This run uses the ASAP7 PDK with modified .lib files. The gates' delay, capacitance and power values were changed, so the results differ from those of the original ASAP7. The other PDK files (.lef, .gds, wire RC) are unchanged.

## config.mk

```make
export PLATFORM = asap7
export DESIGN_NAME = tea_iterative_core
export DESIGN_NICKNAME = d
export VERILOG_FILES = /design/src/rtl/tea_pkg.sv /design/src/rtl/tea_round_cell.sv /design/src/rtl/tea_iterative_core.sv
export SDC_FILE = /design/constraint.sdc
export NUM_CORES = 2
export LEC_CHECK = 0
export BC_NLDM_LIB_FILES = /design/modified/asap7sc7p5t_AO_RVT_FF_nldm_211120.lib /design/modified/asap7sc7p5t_INVBUF_RVT_FF_nldm_220122.lib /design/modified/asap7sc7p5t_OA_RVT_FF_nldm_211120.lib /design/modified/asap7sc7p5t_SIMPLE_RVT_FF_nldm_211120.lib /design/modified/asap7sc7p5t_SEQ_RVT_FF_nldm_220123.lib
export BUFFER_PORTS_ARGS = -buffer_cell BUFx4_ASAP7_75t_R
export CORE_MARGIN = 0.75
export CORE_UTILIZATION = 45
export CORNER = BC
export CTS_CLUSTER_DIAMETER = 25
export DETAILED_ROUTE_END_ITERATION = 12
export PLACE_DENSITY = 0.69
export SLEW_MARGIN = 10
export SYNTH_ARGS = -nofsm -noshare
export SYNTH_HDL_FRONTEND = slang
export SYNTH_SLANG_ARGS = --single-unit
```

## constraint.sdc

```tcl
# times in ps, capacitances in fF
create_clock -name clk -period 1074 [get_ports clk]
set_input_delay 214.8 -clock clk [delete_from_list [all_inputs] [get_ports clk]]
set_output_delay 214.8 -clock clk [all_outputs]
set_load 2 [all_outputs]
```

## src/rtl/tea_pkg.sv

```systemverilog
// Shared constants, FSM state type and key-schedule helper for the iterative TEA core.
// Every TEA file imports this package.
package tea_pkg;

    localparam logic [31:0] TEA_DELTA = 32'h9e37_79b9;

    typedef enum logic [1:0] {
        IDLE = 2'd0,
        BUSY = 2'd1,
        DONE = 2'd2
    } state_t;

    // Returns delta*n truncated to 32 bits.
    // Used to seed the decrypt sum with the value encryption ends on.
    function automatic logic [31:0] delta_mul(input int unsigned n,
                                              input logic [31:0] delta = TEA_DELTA);
        logic [63:0] prod;
        prod = 64'(delta) * 64'(n);
        return prod[31:0];
    endfunction

endpackage

```

## src/rtl/tea_round_cell.sv

```systemverilog
// One combinational TEA round, either direction. The core chains several of these
// to evaluate more than one round per clock.
module tea_round_cell
    import tea_pkg::*;
#(
    parameter logic [31:0] DELTA = TEA_DELTA
) (
    input  logic         encrypt,
    input  logic [31:0]  v0,
    input  logic [31:0]  v1,
    input  logic [31:0]  sum,
    input  logic [127:0] key,
    output logic [31:0]  v0_next,
    output logic [31:0]  v1_next,
    output logic [31:0]  sum_next
);

    function automatic logic [31:0] mix(input logic [31:0] x, input logic [31:0] s,
                                        input logic [31:0] ka, input logic [31:0] kb);
        return ((x << 4) + ka) ^ (x + s) ^ ((x >> 5) + kb);
    endfunction

    logic [31:0] k0, k1, k2, k3;
    assign k0 = key[31:0];
    assign k1 = key[63:32];
    assign k2 = key[95:64];
    assign k3 = key[127:96];

    // Decrypt undoes the two half-rounds in reverse order.
    // Each half-round reads the other half's freshly updated value.
    always_comb begin
        // NOTE: combinational outputs get a default first, so no path can infer a latch.
        v0_next  = v0;
        v1_next  = v1;
        sum_next = sum;
        if (encrypt) begin
            v0_next  = v0 + mix(v1, sum, k0, k1);
            v1_next  = v1 + mix(v0_next, sum, k2, k3);
            sum_next = sum + DELTA;
        end else begin
            v1_next  = v1 - mix(v0, sum, k2, k3);
            v0_next  = v0 - mix(v1_next, sum, k0, k1);
            sum_next = sum - DELTA;
        end
    end

endmodule

```

## src/rtl/tea_iterative_core.sv

```systemverilog
// Folded TEA engine: accepts one 64-bit block, applies RPC rounds per enabled cycle,
// and presents the result until downstream takes it.
module tea_iterative_core
    import tea_pkg::*;
#(
    parameter int          ROUNDS = 32,
    parameter int          RPC    = 1,
    parameter logic [31:0] DELTA  = TEA_DELTA
) (
    input  logic         clk,
    input  logic         rst,
    input  logic         ena,
    input  logic         in_valid,
    output logic         in_ready,
    input  logic         encrypt,
    input  logic [63:0]  inBlock64,
    input  logic [127:0] key,
    output logic         out_valid,
    input  logic         out_ready,
    output logic [63:0]  outBlock64
);

    localparam int STEPS = ROUNDS / RPC;
    localparam int CNT_W = $clog2(STEPS + 1);
    localparam logic [CNT_W-1:0] CNT_LOAD = CNT_W'(STEPS);
    localparam logic [31:0] DEC_SUM0 = delta_mul(ROUNDS, DELTA);

    if (ROUNDS < 2 || ROUNDS > 64 || (ROUNDS % 2) != 0 || RPC < 1 || (ROUNDS % RPC) != 0) begin : g_bad_cfg
        $error("tea_iterative_core: ROUNDS must be even in 2..64 and divisible by RPC");
    end

    state_t           state;
    logic [31:0]      v0_q, v1_q, sum_q;
    logic [127:0]     key_q;
    logic             mode_q;
    logic [CNT_W-1:0] cnt_q;
    logic [63:0]      out_q;

    // Each stage feeds the next through the stage-local signals.
    for (genvar i = 0; i < RPC; i++) begin : g_round
        logic [31:0] v0_i, v1_i, sum_i;
        logic [31:0] v0_o, v1_o, sum_o;

        if (i == 0) begin : g_head
            assign v0_i  = v0_q;
            assign v1_i  = v1_q;
            assign sum_i = sum_q;
        end else begin : g_link
            assign v0_i  = g_round[i-1].v0_o;
            assign v1_i  = g_round[i-1].v1_o;
            assign sum_i = g_round[i-1].sum_o;
        end

        tea_round_cell #(.DELTA(DELTA)) u_cell (
            .encrypt  (mode_q),
            .v0       (v0_i),
            .v1       (v1_i),
            .sum      (sum_i),
            .key      (key_q),
            .v0_next  (v0_o),
            .v1_next  (v1_o),
            .sum_next (sum_o)
        );
    end

    logic [31:0] v0_step, v1_step, sum_step;
    assign v0_step  = g_round[RPC-1].v0_o;
    assign v1_step  = g_round[RPC-1].v1_o;
    assign sum_step = g_round[RPC-1].sum_o;

    // Gating with ena blocks a handshake on a stalled cycle.
    assign in_ready   = ena && (state == IDLE);
    assign out_valid  = ena && (state == DONE);
    assign outBlock64 = out_q;

    always_ff @(posedge clk) begin
        // NOTE: registers update with non-blocking assignments, so all of them
        // see the values from before the edge.
        if (!rst) begin
            state  <= IDLE;
            v0_q   <= '0;
            v1_q   <= '0;
            sum_q  <= '0;
            key_q  <= '0;
            mode_q <= 1'b0;
            cnt_q  <= '0;
            out_q  <= '0;
        end else if (ena) begin
            case (state)
                IDLE: begin
                    if (in_valid && in_ready) begin
                        v0_q   <= inBlock64[31:0];
                        v1_q   <= inBlock64[63:32];
                        key_q  <= key;
                        mode_q <= encrypt;
                        sum_q  <= encrypt ? DELTA : DEC_SUM0;
                        cnt_q  <= CNT_LOAD;
                        state  <= BUSY;
                    end
                end
                BUSY: begin
                    v0_q  <= v0_step;
                    v1_q  <= v1_step;
                    sum_q <= sum_step;
                    cnt_q <= cnt_q - 1'b1;
                    if (cnt_q == CNT_W'(1)) begin
                        out_q <= {v1_step, v0_step};
                        state <= DONE;
                    end
                end
                DONE: begin
                    if (out_ready) state <= IDLE;
                end
                default: state <= IDLE;
            endcase
        end
    end

endmodule

```

## asap7_excerpts/config.mk

```make
# Excerpt of asap7/config.mk
# The design's config.mk overrides what is set with ?=.
export DONT_USE_CELLS          = *x1p*_ASAP7* *xp*_ASAP7*
export DONT_USE_CELLS          += SDF* ICG*
export MIN_ROUTING_LAYER       ?= M2
export MIN_CLK_ROUTING_LAYER   ?= M4
export MAX_ROUTING_LAYER       ?= M7
```

## asap7_excerpts/tech.lef

```lef
# Excerpt of asap7/lef/asap7_tech_1x_201209.lef
LAYER M2
  TYPE ROUTING ;
  DIRECTION HORIZONTAL ;
  WIDTH 0.018 ;
  PITCH 0.045 0.036 ;
END M2
LAYER M3
  TYPE ROUTING ;
  DIRECTION VERTICAL ;
  PITCH 0.036 ;
  WIDTH 0.018 ;
END M3
LAYER M4
  TYPE ROUTING ;
  DIRECTION HORIZONTAL ;
  PITCH 0.048 ;
  WIDTH 0.024 ;
END M4
LAYER M5
  TYPE ROUTING ;
  DIRECTION VERTICAL ;
  PITCH 0.048 ;
  WIDTH 0.024 ;
END M5
LAYER M6
  TYPE ROUTING ;
  DIRECTION HORIZONTAL ;
  PITCH 0.064 ;
  WIDTH 0.032 ;
END M6
LAYER M7
  TYPE ROUTING ;
  DIRECTION VERTICAL ;
  PITCH 0.064 ;
  WIDTH 0.032 ;
  TYPE ROUTING ;
  DIRECTION VERTICAL ;
END M7
# Excerpt of asap7/lef/asap7sc7p5t_28_R_1x_220121a.lef
SITE asap7sc7p5t
  CLASS CORE ;
  SIZE 0.054 BY 0.270 ;
END asap7sc7p5t
```

## asap7_excerpts/setRC.tcl

```tcl
# Excerpt of asap7/setRC.tcl
# Resistance in kohm and capacitance in fF, per um of wire. Final timing uses extracted values instead.
set_layer_rc -layer M2 -resistance 4.62311E-02 -capacitance 1.84542E-01
set_layer_rc -layer M3 -resistance 3.63251E-02 -capacitance 1.53955E-01
set_layer_rc -layer M4 -resistance 2.03083E-02 -capacitance 1.89434E-01
set_layer_rc -layer M5 -resistance 1.93005E-02 -capacitance 1.71593E-01
set_layer_rc -layer M6 -resistance 1.18619E-02 -capacitance 1.76146E-01
set_layer_rc -layer M7 -resistance 1.25311E-02 -capacitance 1.47030E-01
set_wire_rc -signal -resistance 3.23151E-02 -capacitance 1.73323E-01
set_wire_rc -clock -resistance 5.13971E-02 -capacitance 1.44549E-01
```

## asap7_excerpts/modified/cells.lib

```liberty
/* modified .lib (not the original values) */
/* Excerpt of the modified library that the flow read. Cells: for some kinds of gate, the type with
   the most instances after synthesis. It also covers part of the worst setup path after synthesis.
   Delay tables are given for some arcs of that path, cut to the rows and columns near its slews and
   loads. Where several tables fit an arc's edges, the slowest sets its delay; tables that set no
   delay on this path are left out. Further tables are examples, with their first few index points
   only. All files have the units and conditions of the first. Everything else is left out. */
/* /design/modified/asap7sc7p5t_AO_RVT_FF_nldm_211120.lib (modified) */
library (asap7sc7p5t_AO_RVT_FF_nldm_211120) {
  delay_model : table_lookup;
  capacitive_load_unit (1,ff);
  leakage_power_unit : "1pW";
  time_unit : "1ps";
  voltage_unit : "1V";
  nom_voltage : 0.77;
  lu_table_template (delay_template_7x7_x1) {
    variable_1 : input_net_transition;
    variable_2 : total_output_net_capacitance;
  }
  cell (AO21x1_ASAP7_75t_R) {
    area : 0.08748;
    leakage_power () {
      value : 190.275;
    }
    pin (Y) {
      direction : output;
      function : "(A1 * A2) + (B)";
      timing () {
        related_pin : "A2";
        timing_sense : positive_unate;
        timing_type : combinational;
        cell_fall (delay_template_7x7_x1) {
          index_1 ("5, 10");
          index_2 ("0.72, 1.44");
          values ( \
            "11.3572, 13.1805", \
            "12.5116, 14.328" \
          );
        }
      }
    }
    pin (A1) {
      direction : input;
      capacitance : 0.415405;
      rise_capacitance : 0.415405;
      fall_capacitance : 0.40977;
    }
    pin (A2) {
      direction : input;
      capacitance : 0.424896;
      rise_capacitance : 0.424896;
      fall_capacitance : 0.424781;
    }
    pin (B) {
      direction : input;
      capacitance : 0.42509;
      rise_capacitance : 0.419968;
      fall_capacitance : 0.42509;
    }
  }
}
/* /design/modified/asap7sc7p5t_INVBUF_RVT_FF_nldm_220122.lib (modified) */
library (asap7sc7p5t_INVBUF_RVT_FF_nldm_211120) {
  lu_table_template (delay_template_7x7_x1) {
    variable_1 : input_net_transition;
    variable_2 : total_output_net_capacitance;
  }
  cell (BUFx2_ASAP7_75t_R) {
    area : 0.0729;
    leakage_power () {
      value : 196.572;
    }
    pin (Y) {
      direction : output;
      function : "A";
      timing () {
        related_pin : "A";
        timing_sense : positive_unate;
        timing_type : combinational;
        cell_rise (delay_template_7x7_x1) {
          index_1 ("5, 10, 20");
          index_2 ("5.76, 11.52");
          values ( \
            "21.3641, 29.9777", \
            "23.0719, 31.684", \
            "26.0777, 34.6885" \
          );
        }
      }
    }
    pin (A) {
      direction : input;
      capacitance : 0.467404;
      rise_capacitance : 0.467404;
      fall_capacitance : 0.467132;
    }
  }
  cell (INVx1_ASAP7_75t_R) {
    area : 0.04374;
    leakage_power () {
      value : 49.9028;
    }
    pin (Y) {
      direction : output;
      function : "!A";
      timing () {
        related_pin : "A";
        timing_sense : negative_unate;
        timing_type : combinational;
        cell_fall (delay_template_7x7_x1) {
          index_1 ("10, 20, 40, 80");
          index_2 ("2.88, 5.76");
          values ( \
            "7.95879, 12.5822", \
            "10.0512, 14.8744", \
            "13.086, 19.0749", \
            "16.8147, 24.9388" \
          );
        }
      }
    }
    pin (A) {
      direction : input;
      capacitance : 0.526461;
      rise_capacitance : 0.526432;
      fall_capacitance : 0.526461;
    }
  }
}
/* /design/modified/asap7sc7p5t_OA_RVT_FF_nldm_211120.lib (modified) */
library (asap7sc7p5t_OA_RVT_FF_nldm_211120) {
  lu_table_template (delay_template_7x7_x1) {
    variable_1 : input_net_transition;
    variable_2 : total_output_net_capacitance;
  }
  cell (OA211x2_ASAP7_75t_R) {
    area : 0.11664;
    pin (Y) {
      direction : output;
      function : "(A1 * B * C) + (A2 * B * C)";
      timing () {
        related_pin : "B";
        timing_sense : positive_unate;
        timing_type : combinational;
        when : "(A1 * A2 * C)";
        cell_fall (delay_template_7x7_x1) {
          index_1 ("5, 10");
          index_2 ("1.44, 2.88");
          values ( \
            "33.2422, 36.9847", \
            "35.3008, 39.0391" \
          );
        }
      }
    }
    pin (A1) {
      direction : input;
      capacitance : 0.416698;
      rise_capacitance : 0.413212;
      fall_capacitance : 0.416698;
    }
    pin (A2) {
      direction : input;
      capacitance : 0.439223;
      rise_capacitance : 0.438952;
      fall_capacitance : 0.439223;
    }
    pin (B) {
      direction : input;
      capacitance : 0.336503;
      rise_capacitance : 0.336503;
      fall_capacitance : 0.331324;
    }
    pin (C) {
      direction : input;
      capacitance : 0.344391;
      rise_capacitance : 0.344391;
      fall_capacitance : 0.338139;
    }
  }
  cell (OA21x2_ASAP7_75t_R) {
    area : 0.10206;
    leakage_power () {
      value : 153.911;
    }
    pin (Y) {
      direction : output;
      function : "(A1 * B) + (A2 * B)";
    }
    pin (A1) {
      direction : input;
      capacitance : 0.476135;
      rise_capacitance : 0.469792;
      fall_capacitance : 0.476135;
    }
    pin (A2) {
      direction : input;
      capacitance : 0.499337;
      rise_capacitance : 0.499337;
      fall_capacitance : 0.499284;
    }
    pin (B) {
      direction : input;
      capacitance : 0.489967;
      rise_capacitance : 0.489967;
      fall_capacitance : 0.484524;
    }
  }
}
/* /design/modified/asap7sc7p5t_SIMPLE_RVT_FF_nldm_211120.lib (modified) */
library (asap7sc7p5t_SIMPLE_RVT_FF_nldm_250407) {
  lu_table_template (delay_template_7x7) {
    variable_1 : input_net_transition;
    variable_2 : total_output_net_capacitance;
  }
  power_lut_template (power_template_7x7) {
    variable_1 : input_transition_time;
    variable_2 : total_output_net_capacitance;
  }
  cell (AND2x2_ASAP7_75t_R) {
    area : 0.08748;
    cell_leakage_power : 150.793;
    leakage_power () {
      value : 150.793;
    }
    pin (Y) {
      direction : output;
      function : "(A * B)";
      timing () {
        related_pin : "A";
        timing_sense : positive_unate;
        timing_type : combinational;
        cell_rise (delay_template_7x7) {
          index_1 ("5, 10, 20");
          index_2 ("1.44, 2.88");
          values ( \
            "17.7384, 20.7757", \
            "18.9223, 21.9568", \
            "21.0354, 24.0859" \
          );
        }
      }
    }
    pin (A) {
      direction : input;
      capacitance : 0.407179;
      rise_capacitance : 0.407179;
      fall_capacitance : 0.39905;
    }
    pin (B) {
      direction : input;
      capacitance : 0.415448;
      rise_capacitance : 0.41482;
      fall_capacitance : 0.415448;
    }
  }
  cell (FAx1_ASAP7_75t_R) {
    area : 0.20412;
    pin (CON) {
      direction : output;
      function : "(!A * !B) + (!A * !CI) + (!B * !CI)";
    }
    pin (SN) {
      direction : output;
      function : "(A * B * !CI) + (A * !B * CI) + (!A * B * CI) + (!A * !B * !CI)";
      timing () {
        related_pin : "CON";
        timing_sense : negative_unate;
        timing_type : combinational_fall;
        when : "(A * B * !CI)";
        cell_fall (delay_template_7x7) {
          index_1 ("20, 40");
          index_2 ("0.72, 1.44");
          values ( \
            "10.2252, 12.9999", \
            "12.8605, 16.5859" \
          );
        }
      }
    }
    pin (A) {
      direction : input;
      capacitance : 1.69592;
      rise_capacitance : 1.69592;
      fall_capacitance : 1.69436;
    }
    pin (B) {
      direction : input;
      capacitance : 1.86084;
      rise_capacitance : 1.85813;
      fall_capacitance : 1.86084;
    }
    pin (CI) {
      direction : input;
      capacitance : 1.37057;
      rise_capacitance : 1.3687;
      fall_capacitance : 1.37057;
    }
  }
  cell (MAJx2_ASAP7_75t_R) {
    area : 0.13122;
    cell_leakage_power : 199.898;
    leakage_power () {
      value : 199.898;
    }
    pin (Y) {
      direction : output;
      function : "(A * B) + (A * C) + (B * C)";
      internal_power () {
        related_pin : "C";
        rise_power (power_template_7x7) {
          index_1 ("5, 10");
          index_2 ("1.44, 2.88, 5.76");
          values ( \
            "0.310322, 0.318253, 0.328816", \
            "0.306192, 0.314267, 0.325707" \
          );
        }
      }
    }
    pin (A) {
      direction : input;
      capacitance : 0.547874;
      rise_capacitance : 0.547874;
      fall_capacitance : 0.54762;
    }
    pin (B) {
      direction : input;
      capacitance : 1.03808;
      rise_capacitance : 1.02891;
      fall_capacitance : 1.03808;
    }
    pin (C) {
      direction : input;
      capacitance : 0.89396;
      rise_capacitance : 0.891843;
      fall_capacitance : 0.89396;
    }
  }
  cell (NAND2x1_ASAP7_75t_R) {
    area : 0.08748;
    cell_leakage_power : 140.934;
    leakage_power () {
      value : 140.934;
    }
    pin (Y) {
      direction : output;
      function : "(!A) + (!B)";
      timing () {
        related_pin : "A";
        timing_sense : negative_unate;
        timing_type : combinational;
        cell_rise (delay_template_7x7) {
          index_1 ("5, 10");
          index_2 ("0.72, 1.44");
          values ( \
            "5.89375, 7.41547", \
            "7.13942, 8.67023" \
          );
        }
      }
    }
    pin (A) {
      direction : input;
      capacitance : 0.884764;
      rise_capacitance : 0.884764;
      fall_capacitance : 0.857154;
    }
    pin (B) {
      direction : input;
      capacitance : 0.886051;
      rise_capacitance : 0.884731;
      fall_capacitance : 0.886051;
    }
  }
  cell (NOR2x1_ASAP7_75t_R) {
    area : 0.08748;
    cell_leakage_power : 77.0665;
    leakage_power () {
      value : 77.0665;
    }
    pin (Y) {
      direction : output;
      function : "(!A * !B)";
      timing () {
        related_pin : "A";
        timing_sense : negative_unate;
        timing_type : combinational;
        cell_rise (delay_template_7x7) {
          index_1 ("5, 10, 20");
          index_2 ("0.72, 1.44");
          values ( \
            "5.56019, 7.10824", \
            "6.55892, 8.15638", \
            "7.8456, 9.75021" \
          );
        }
      }
    }
    pin (A) {
      direction : input;
      capacitance : 0.871552;
      rise_capacitance : 0.8422;
      fall_capacitance : 0.871552;
    }
    pin (B) {
      direction : input;
      capacitance : 0.883352;
      rise_capacitance : 0.883352;
      fall_capacitance : 0.881784;
    }
  }
  cell (OR2x2_ASAP7_75t_R) {
    area : 0.08748;
    cell_leakage_power : 171.946;
    leakage_power () {
      value : 171.946;
    }
    pin (Y) {
      direction : output;
      function : "(A) + (B)";
      timing () {
        related_pin : "A";
        timing_sense : positive_unate;
        timing_type : combinational;
        cell_rise (delay_template_7x7) {
          index_1 ("5, 10, 20");
          index_2 ("1.44, 2.88");
          values ( \
            "15.8549, 18.4693", \
            "17.5873, 20.1949", \
            "20.8523, 23.4599" \
          );
        }
      }
    }
    pin (A) {
      direction : input;
      capacitance : 0.447813;
      rise_capacitance : 0.437979;
      fall_capacitance : 0.447813;
    }
    pin (B) {
      direction : input;
      capacitance : 0.446193;
      rise_capacitance : 0.446193;
      fall_capacitance : 0.445747;
    }
  }
  cell (XNOR2x1_ASAP7_75t_R) {
    area : 0.17496;
    pin (Y) {
      direction : output;
      function : "(A * B) + (!A * !B)";
      timing () {
        related_pin : "A";
        timing_sense : positive_unate;
        timing_type : combinational;
        when : "B";
        cell_fall (delay_template_7x7) {
          index_1 ("5, 10");
          index_2 ("0.72, 1.44");
          values ( \
            "13.3985, 14.9871", \
            "14.9401, 16.5532" \
          );
        }
      }
    }
    pin (A) {
      direction : input;
      capacitance : 1.46266;
      rise_capacitance : 1.42382;
      fall_capacitance : 1.46266;
    }
    pin (B) {
      direction : input;
      capacitance : 1.47834;
      rise_capacitance : 1.46591;
      fall_capacitance : 1.47834;
    }
  }
  cell (XNOR2x2_ASAP7_75t_R) {
    area : 0.16038;
    cell_leakage_power : 254.702;
    leakage_power () {
      value : 254.702;
    }
    pin (Y) {
      direction : output;
      function : "(A * B) + (!A * !B)";
      internal_power () {
        related_pin : "B";
        rise_power (power_template_7x7) {
          index_1 ("5, 10");
          index_2 ("1.44, 2.88, 5.76");
          values ( \
            "0.666255, 0.67677, 0.685693", \
            "0.65989, 0.669776, 0.679245" \
          );
        }
      }
    }
    pin (A) {
      direction : input;
      capacitance : 0.941549;
      rise_capacitance : 0.935972;
      fall_capacitance : 0.941549;
    }
    pin (B) {
      direction : input;
      capacitance : 0.882476;
      rise_capacitance : 0.882476;
      fall_capacitance : 0.798849;
    }
  }
}
/* /design/modified/asap7sc7p5t_SEQ_RVT_FF_nldm_220123.lib (modified) */
library (asap7sc7p5t_SEQ_RVT_FF_nldm_220123) {
  lu_table_template (delay_template_7x7) {
    variable_1 : input_net_transition;
    variable_2 : total_output_net_capacitance;
  }
  power_lut_template (passive_power_template_7x1) {
    variable_1 : input_transition_time;
  }
  cell (DFFHQNx1_ASAP7_75t_R) {
    area : 0.2916;
    leakage_power () {
      value : 352.633;
    }
    pin (QN) {
      direction : output;
      function : "IQN";
      timing () {
        related_pin : "CLK";
        timing_sense : non_unate;
        timing_type : rising_edge;
        cell_rise (delay_template_7x7) {
          index_1 ("5, 10");
          index_2 ("0.72, 1.44");
          values ( \
            "27.0039, 29.669", \
            "28.2622, 30.8954" \
          );
        }
      }
    }
    pin (CLK) {
      direction : input;
      capacitance : 0.464589;
      rise_capacitance : 0.46053;
      fall_capacitance : 0.464589;
      internal_power () {
        when : "(!D * !QN)";
        fall_power (passive_power_template_7x1) {
          index_1 ("5, 10");
          values ( \
            "0.386867, 0.383744" \
          );
        }
      }
    }
    pin (D) {
      direction : input;
      capacitance : 0.553001;
      rise_capacitance : 0.553001;
      fall_capacitance : 0.551138;
    }
    ff (IQN,IQNN) {
      clocked_on : "CLK";
      next_state : "!D";
    }
  }
}
```

(results with the modified .lib)
; Yosys cells after proc, flatten, opt, wreduce, memory -nomap -nowiden
; Cells that the tools add are included.
; W data, S select, Z words.
[op_classes]
add_sub_neg = 19
eq_ne = 6
mux = 16
bitwise_logic = 8
reduce_logical = 9
[ops]
columns = op, count
row1 = $add A32 B32 Y32, 10
row2 = $xor A32 B32 Y32, 8
row3 = $mux W32, 6
row4 = $pmux W32 S2, 3
row5 = $add A27 B32 Y32, 4
row6 = $sub A32 B32 Y32, 2
row7 = $add A32 B32 Y32 const B, 1
row8 = $sub A32 B32 Y32 const B, 1
row9 = $mux W31, 1
row10 = $pmux W6 S2, 1
row11 = $reduce_and A3 Y1, 3
row12 = $eq A6 B1 Y1 const B, 1
row13 = $mux W2, 3
row14 = $mux W6, 1
row15 = $pmux W2 S3, 1
row16 = $sub A6 B1 Y6 const B, 1
row17 = $ne A2 B2 Y1 const B, 2
row18 = $reduce_and A4 Y1, 1
row19 = $logic_and A1 B1 Y1, 3
row20 = $eq A2 B1 Y1 const B, 1
row21 = $eq A2 B2 Y1 const B, 1
row22 = $logic_not A2 Y1, 1
row23 = $ne A2 B1 Y1 const B, 1
row24 = $reduce_bool A2 Y1, 1
[totals]
regBits = 297
word_cells = 66

; Longest topological paths before layout
[depth]
word_depth = 10
mapped_depth = 41
mapped_depth_nobuf = 39

; Hierarchy
; Synthesis repeated with hierarchy kept, for this count alone.
[hier_totals]
cells_unflattened = 6726
area_unflattened_um2 = 783.967
[modules_own_cells]
columns = module, instances, cells_per_inst, area_each_um2, seq_area_each_um2
row1 = tea_round_cell, 1, 4968, 576.595, 0.000
row2 = tea_iterative_core, 1, 1758, 207.371, 86.605

; Worst setup path after synthesis
; Ideal clock, no wire load.
[synth_timing]
path_kind = reg-to-reg
from = register v1_q[6], in the netlist g_round[0].v1_i[6]
to = register out_q[63], in the netlist outBlock64[63]
arrival_time_ps = 920.0
required_ps = 1069.3
setup_slack_ps = 149.3
stages_incl_launch_ff = 42
synth_period_minus_slack_ps = 924.7
cell_sequence = DFFHQNx1 -> BUFx3 -> BUFx2 -> INVx1 -> FAx1 -> XOR2x2 -> XNOR2x2 -> INVx1 -> FAx1 -> MAJx2 -> MAJx2 -> OA21x2 -> OR3x1 -> AND2x2 -> INVx1 -> FAx1 -> XOR2x2 -> XNOR2x2 -> [6 not listed] -> AOI221x1 -> OA21x2 -> OA21x2 -> AOI211x1 -> OA31x2 -> OA31x2 -> OA31x2 -> OA21x2 -> OA31x2 -> OA211x2 -> OA21x2 -> OA21x2 -> OAI21x1 -> MAJx2 -> XNOR2x1 -> AO21x1 -> OA211x2 -> BUFx3
[synth_between]
elab_chain_cells = 9
elab_cells_between_ends = 14
classes_between = add/sub (9) / mux (1) / bitwise (4)
[synth_lines]
columns = element, line_no
row1 = from (decl), tea_iterative_core.sv:33  ; logic [31:0] v0_q, v1_q, sum_q;
row2 = from (signal assigned), tea_iterative_core.sv:93  ; v1_q <= inBlock64[63:32];
row3 = from (signal assigned), tea_iterative_core.sv:103  ; v1_q <= v1_step;
row4 = $add A32 B32 Y32, tea_round_cell.sv:20  ; return ((x << 4) + ka) ^ (x + s) ^ ((x >> 5) + kb);
row5 = $xor A32 B32 Y32 (2 in a row), tea_round_cell.sv:20
row6 = $add A32 B32 Y32, tea_round_cell.sv:37  ; v0_next = v0 + mix(v1, sum, k0, k1);
row7 = $add A32 B32 Y32, tea_round_cell.sv:20
row8 = $xor A32 B32 Y32 (2 in a row), tea_round_cell.sv:20
row9 = $add A32 B32 Y32, tea_round_cell.sv:38  ; v1_next = v1 + mix(v0_next, sum, k2, k3);
row10 = $mux W32 *, tea_round_cell.sv:36  ; if (encrypt) begin
row11 = to (signal assigned), tea_iterative_core.sv:107  ; out_q <= {v1_step, v0_step};
row12 = to (decl), tea_iterative_core.sv:37  ; logic [63:0] out_q;
; Every way passes the cells marked *; elsewhere a longest branch is shown, timed or not.
; A chain may end at the register's enable or synchronous reset.

; Worst setup path in the final report
[layout_timing]
from = register v1_q[5], in the netlist g_round[0].v1_i[5]
to = register out_q[60], in the netlist outBlock64[60]
; The elaborated chain is that of the path after synthesis.

; Cells and area after synthesis, for the excerpt's cell types
[synth_cell_usage]
columns = cell, count, area_um2
row1 = XNOR2x2, 879, 140.974
row2 = BUFx2, 594, 43.303
row3 = MAJx2, 363, 47.633
row4 = AO21x1, 333, 29.131
row5 = OA21x2, 324, 33.067
row6 = NAND2x1, 319, 27.906
row7 = OR2x2, 313, 27.381
row8 = AND2x2, 304, 26.594
row9 = INVx1, 304, 13.297
row10 = DFFHQNx1, 297, 86.605
row11 = OA211x2, 283, 33.009
row12 = NOR2x1, 140, 12.247
row13 = XNOR2x1, 26, 4.549
row14 = FAx1, 24, 4.899
row15 = other types (31), 1251, 170.644
row16 = all cells, 5754, 701.240

; Cell delays on the worst setup path before layout
; Ideal clock, no wire load.
[synth_launch]
path_kind = reg-to-reg
launch_clk_at_ps = 0.0
[synth_arcs]
columns = cell, pins, edges, input_slew_ps, fanout, output_load_fF, arc_delay_ps, t_out_ps
row1 = DFFHQNx1, CLK to QN, rise to rise, 0.0, 1, 0.56, 25.2, 25.2
row2 = BUFx3, A to Y, rise to rise, 9.2, 7, 4.54, 18.0, 43.1
row3 = BUFx2, A to Y, rise to rise, 13.7, 10, 5.83, 24.3, 67.4
row4 = INVx1, A to Y, rise to fall, 22.5, 4, 3.07, 10.7, 78.2
row5 = FAx1, CI to CON, fall to rise, 13.7, 2, 1.83, 20.5, 98.7
row6 = FAx1, CON to SN, rise to fall, 34.2, 1, 0.94, 13.1, 111.8
row7 = XOR2x2, B to Y, fall to rise, 21.2, 1, 0.88, 28.2, 140.0
row8 = XNOR2x2, B to Y, rise to fall, 7.8, 3, 1.39, 25.6, 165.6
row9 = INVx1, A to Y, fall to rise, 9.0, 1, 1.86, 6.7, 172.3
row10 = FAx1, B to CON, rise to fall, 9.4, 2, 1.84, 16.8, 189.1
row11 = MAJx2, B to Y, fall to fall, 26.5, 1, 0.89, 23.9, 213.0
row12 = MAJx2, C to Y, fall to fall, 7.1, 4, 3.23, 21.5, 234.4
row13 = [19 not listed], --, --, --, --, --, --, --
row14 = OA31x2, A3 to Y, rise to rise, 14.2, 2, 1.35, 26.9, 693.1
row15 = OA21x2, A1 to Y, rise to rise, 12.4, 2, 1.77, 24.1, 717.2
row16 = OA31x2, A3 to Y, rise to rise, 12.7, 2, 1.30, 26.2, 743.3
row17 = OA211x2, A1 to Y, rise to rise, 12.2, 2, 1.41, 27.7, 771.0
row18 = OA21x2, A1 to Y, rise to rise, 13.2, 2, 1.35, 23.4, 794.4
row19 = OA21x2, A1 to Y, rise to rise, 11.1, 2, 1.77, 23.6, 818.0
row20 = OAI21x1, A2 to Y, rise to fall, 12.6, 1, 0.89, 10.1, 828.1
row21 = MAJx2, C to Y, fall to fall, 12.9, 1, 1.46, 20.1, 848.2
row22 = XNOR2x1, A to Y, fall to fall, 8.3, 2, 0.85, 14.7, 862.9
row23 = AO21x1, A2 to Y, fall to fall, 9.7, 1, 0.33, 11.5, 874.4
row24 = OA211x2, B to Y, fall to fall, 4.8, 1, 0.56, 30.9, 905.2
row25 = BUFx3, A to Y, fall to fall, 11.7, 1, 0.55, 14.8, 920.0
[synth_path_end]
arrival_time_ps = 920.0
required_ps = 1069.3
setup_slack_ps = 149.3

(results with the modified .lib)
==> metrics.yaml <==
synth:
  async_reset_ff_share_pct: 0
  syn_inst: 5754
  ys.flop_type: "DFFHQNx1"
  synth_area_um2: 701
  yosys_warnings: 1
  ys_seq_elements: 297
  yosysSeqAreaShare_pct: 12.4
  ys_types: 45
  syn_nets: 5976
  synth_area_per_cell_um2: 0.122
placement:
  gp_congestion: 0.625
  placed_area_um2: 696
  pre_cts_ws_ps: 104
  hpwlAfterDp_um: 16300
  port_buffers: 263
global_routing:
  grt_pass1_vias: 44747
  grt_pass1_wl_um: 28600
  grt_start_max_net_pins: 87
  grt_overflow: 0
  grt_usage_pct: 14.0
timing:
  layout_worst_path_cycle_share_pct: 91.7
  fmax_ghz: 1.02
  hold-worst-slack_ps: 35.2
  period_needed_ps: 984
  finalWorstSetupSlack_ps: 89.6
  clock_skew_ps: 10.8
  rsz0062_at_grt: "false"
  setup_viol: 0
  timing_hold_violations_final: 0
  slew_headroom_pct: 18.8
  tightest_slew_ps: 260
  drv_slew: 0
  fin_tns_setup_ps: 0
detailed_routing:
  wl_m2_um: 7260
  antenna_left: 0
  drt_iter0_markers: 1148
  dr.pass1.iters: 5
  wirelength_um: 20500
  dr_wl_m4_um: 2140
  wl_per_cell_um: 3.52
  m3RoutedLength_um: 10400
  viasPerCell: 9.11
  drc: 0
  vias: 53132
clock_network:
  clk_path_buf_depth: 3
  ctsResizeCount: 0
  postCtsSetupBuffers: 0
  root_buffer: "BUFx8"
  clk_latency_ps: 86
  clkSinkCount: 297
  cts.clk_slew.worst_paths_ps: 14
  htree_levels: 1
  hold_buffers: 0
  cts_buffers: 23
  cts_tree: "done"
layout:
  layout.cells.most_common: "XNOR2x2"
  final_nets: 5676
  syn_to_final_growth_pct: 0.769
  antennaDiodeCount: 0
  finalInstanceArea_um2: 707
  mostFrequentLayoutCells: "XNOR2x2, MAJx2, AO21x1, OA21x2, NAND2x1"
  drive_above_1_share_pct: 59.5
setup_path:
  cp_slowest_stage_delay_ps: 61
  r2r_start: "g_round[0].v1_i[5]$_SDFFE_PN0P_"
  startpoint_type: "flop"
  path_class: "reg2reg"
  critPathMostFrequentCell: "OA21x2"
  worstSetupEndpointType: "flop"
  critPathSlowestCell: "DFFHQNx1"
  rr_worst_depth: 39
  r2r_setup_slack_ps: 90
  cp.required_ps: 1152
  r2r_end: "outBlock64[60]$_SDFFE_PN0P_"
  critPathArrivalTime_ps: 1062
  crit_path_max_fanout: 17
floorplan:
  initial_core_util_pct: 45.4
  die_x_um: 41.0
  core_um2: 1540
  row_count: 145
  die_y_um: 41.0
  ioPinCount: 264
  die-area_um2: 1680
hold_path:
  min_delay_worst_endpoint: "outBlock64[62]$_SDFFE_PN0P_"
  min_delay_path_depth: 2
  hp-start: "outBlock64[62]$_SDFFE_PN0P_"
  min_path_type: "reg2reg"
run:
  max-cap-violations: 0
outcome:
  status: "finished clean"
[cell usage after synthesis, types with 26 or more instances]
library cell / n / area [um2]
NAND2x1: 319 / 27.9
AOI21x1: 76 / 8.86
NAND3x1: 45 / 7.22
XNOR2x2: 879 / 141
OR4x1: 63 / 6.43
XOR2x2: 248 / 39.8
NOR2x1: 140 / 12.2
BUFx2: 594 / 43.3
MAJx2: 363 / 47.6
AOI211x1: 26 / 4.55
OA22x2: 37 / 5.39
OA31x2: 49 / 10.7
XNOR2x1: 26 / 4.55
AO32x1: 32 / 3.73
AND3x1: 108 / 9.45
OAI21x1: 94 / 11.0
AO21x1: 333 / 29.1
AND2x2: 304 / 26.6
OR3x1: 156 / 13.6
AND4x1: 45 / 4.59
DFFHQNx1: 297 / 86.6
AO22x1: 31 / 4.07
OA21x2: 324 / 33.1
INVx1: 304 / 13.3
AO221x1: 35 / 5.10
AO211x2: 26 / 6.07
AO222x2: 56 / 9.80
OR2x2: 313 / 27.4
OA211x2: 283 / 33.0
[registers in the layout, indices dropped and copies added, names as in the netlist]
signal / count
g_round.sum_i: 32
g_round.v0_i: 32
g_round.v1_i: 32
state: 2
outBlock64: 64
cnt_q: 6
mode_q: 1
key_q: 128
[critical path, delay by kind of cell, from the launching register on]
kind	cells	cell delay, ps
AOI/OAI and AO/OA	16	380
and+or+nand+nor	4	115
adders and majority gates	10	232
DFF	1	61
xor gates and xnor gates	6	159
buffers and inverters	3	25
[logic make-up after synthesis]
family / count (synthesis) / synth area share [%]
XOR/XNOR: 1154 / 26.4
AO/OA/AOI/OAI: 1476 / 25.4
flip-flops: 297 / 12.4
buffers and inverters: 912 / 8.28
AND/OR/NAND/NOR: 1528 / 20.0
adder cells (fa/ha/maj): 387 / 7.49
[worst max path at each step]
| stage | startpoint | to | slack [ps] | depth (start not counted) |
|---|---|---|---|---|
| 2_1_floorplan | g_round[0].v1_i[6]$_SDFFE_PN0P_ | outBlock64[63]$_SDFFE_PN0P_ | 149 | 41 |
| 3_3_place_gp | g_round[0].v1_i[5]$_SDFFE_PN0P_ | outBlock64[60]$_SDFFE_PN0P_ | 110 | 39 |
| 3_5_place_dp | g_round[0].v1_i[6]$_SDFFE_PN0P_ | outBlock64[60]$_SDFFE_PN0P_ | 104 | 39 |
| 4_1_cts | g_round[0].v1_i[5]$_SDFFE_PN0P_ | outBlock64[60]$_SDFFE_PN0P_ | 101 | 39 |
| 5_1_grt | g_round[0].v1_i[6]$_SDFFE_PN0P_ | outBlock64[60]$_SDFFE_PN0P_ | 65 | 39 |
| 6_report | g_round[0].v1_i[5]$_SDFFE_PN0P_ | outBlock64[60]$_SDFFE_PN0P_ | 90 | 39 |
[area by class of cell]
cell class	instances	area [um2]
clock buffer	29	7.51
sequential	297	86.6
fill	7708	837
timing repair buffer	283	28.9
inverter	304	13.3
clock inverter	13	3.09
tap	363	10.6
multi-input combinational	4545	557
[per-stage QoR]
step,utilization (%),std cells
finish,45.8,5834
CTS,45.8,5834
detailed placement,45.1,5792
floorplan,-,5754
global placement,45.1,5791
global route,45.8,5834
[metal layers]
layer | GRT usage, % | part of all wire, % | vias up
M4 | 2.84 | 10 | 411
M5 | 2.88 | 3.5 | 6
M2 | 31.3 | 35 | 30051
M3 | 30.6 | 51 | 3675
M6 | 0 | 0.0097 | 2
M7 | 0 | 0 | -
M1 | - | - | 18987
Power is not shown: default switching activity piles up to over one toggle a cycle in this logic, so the estimate is an artifact.
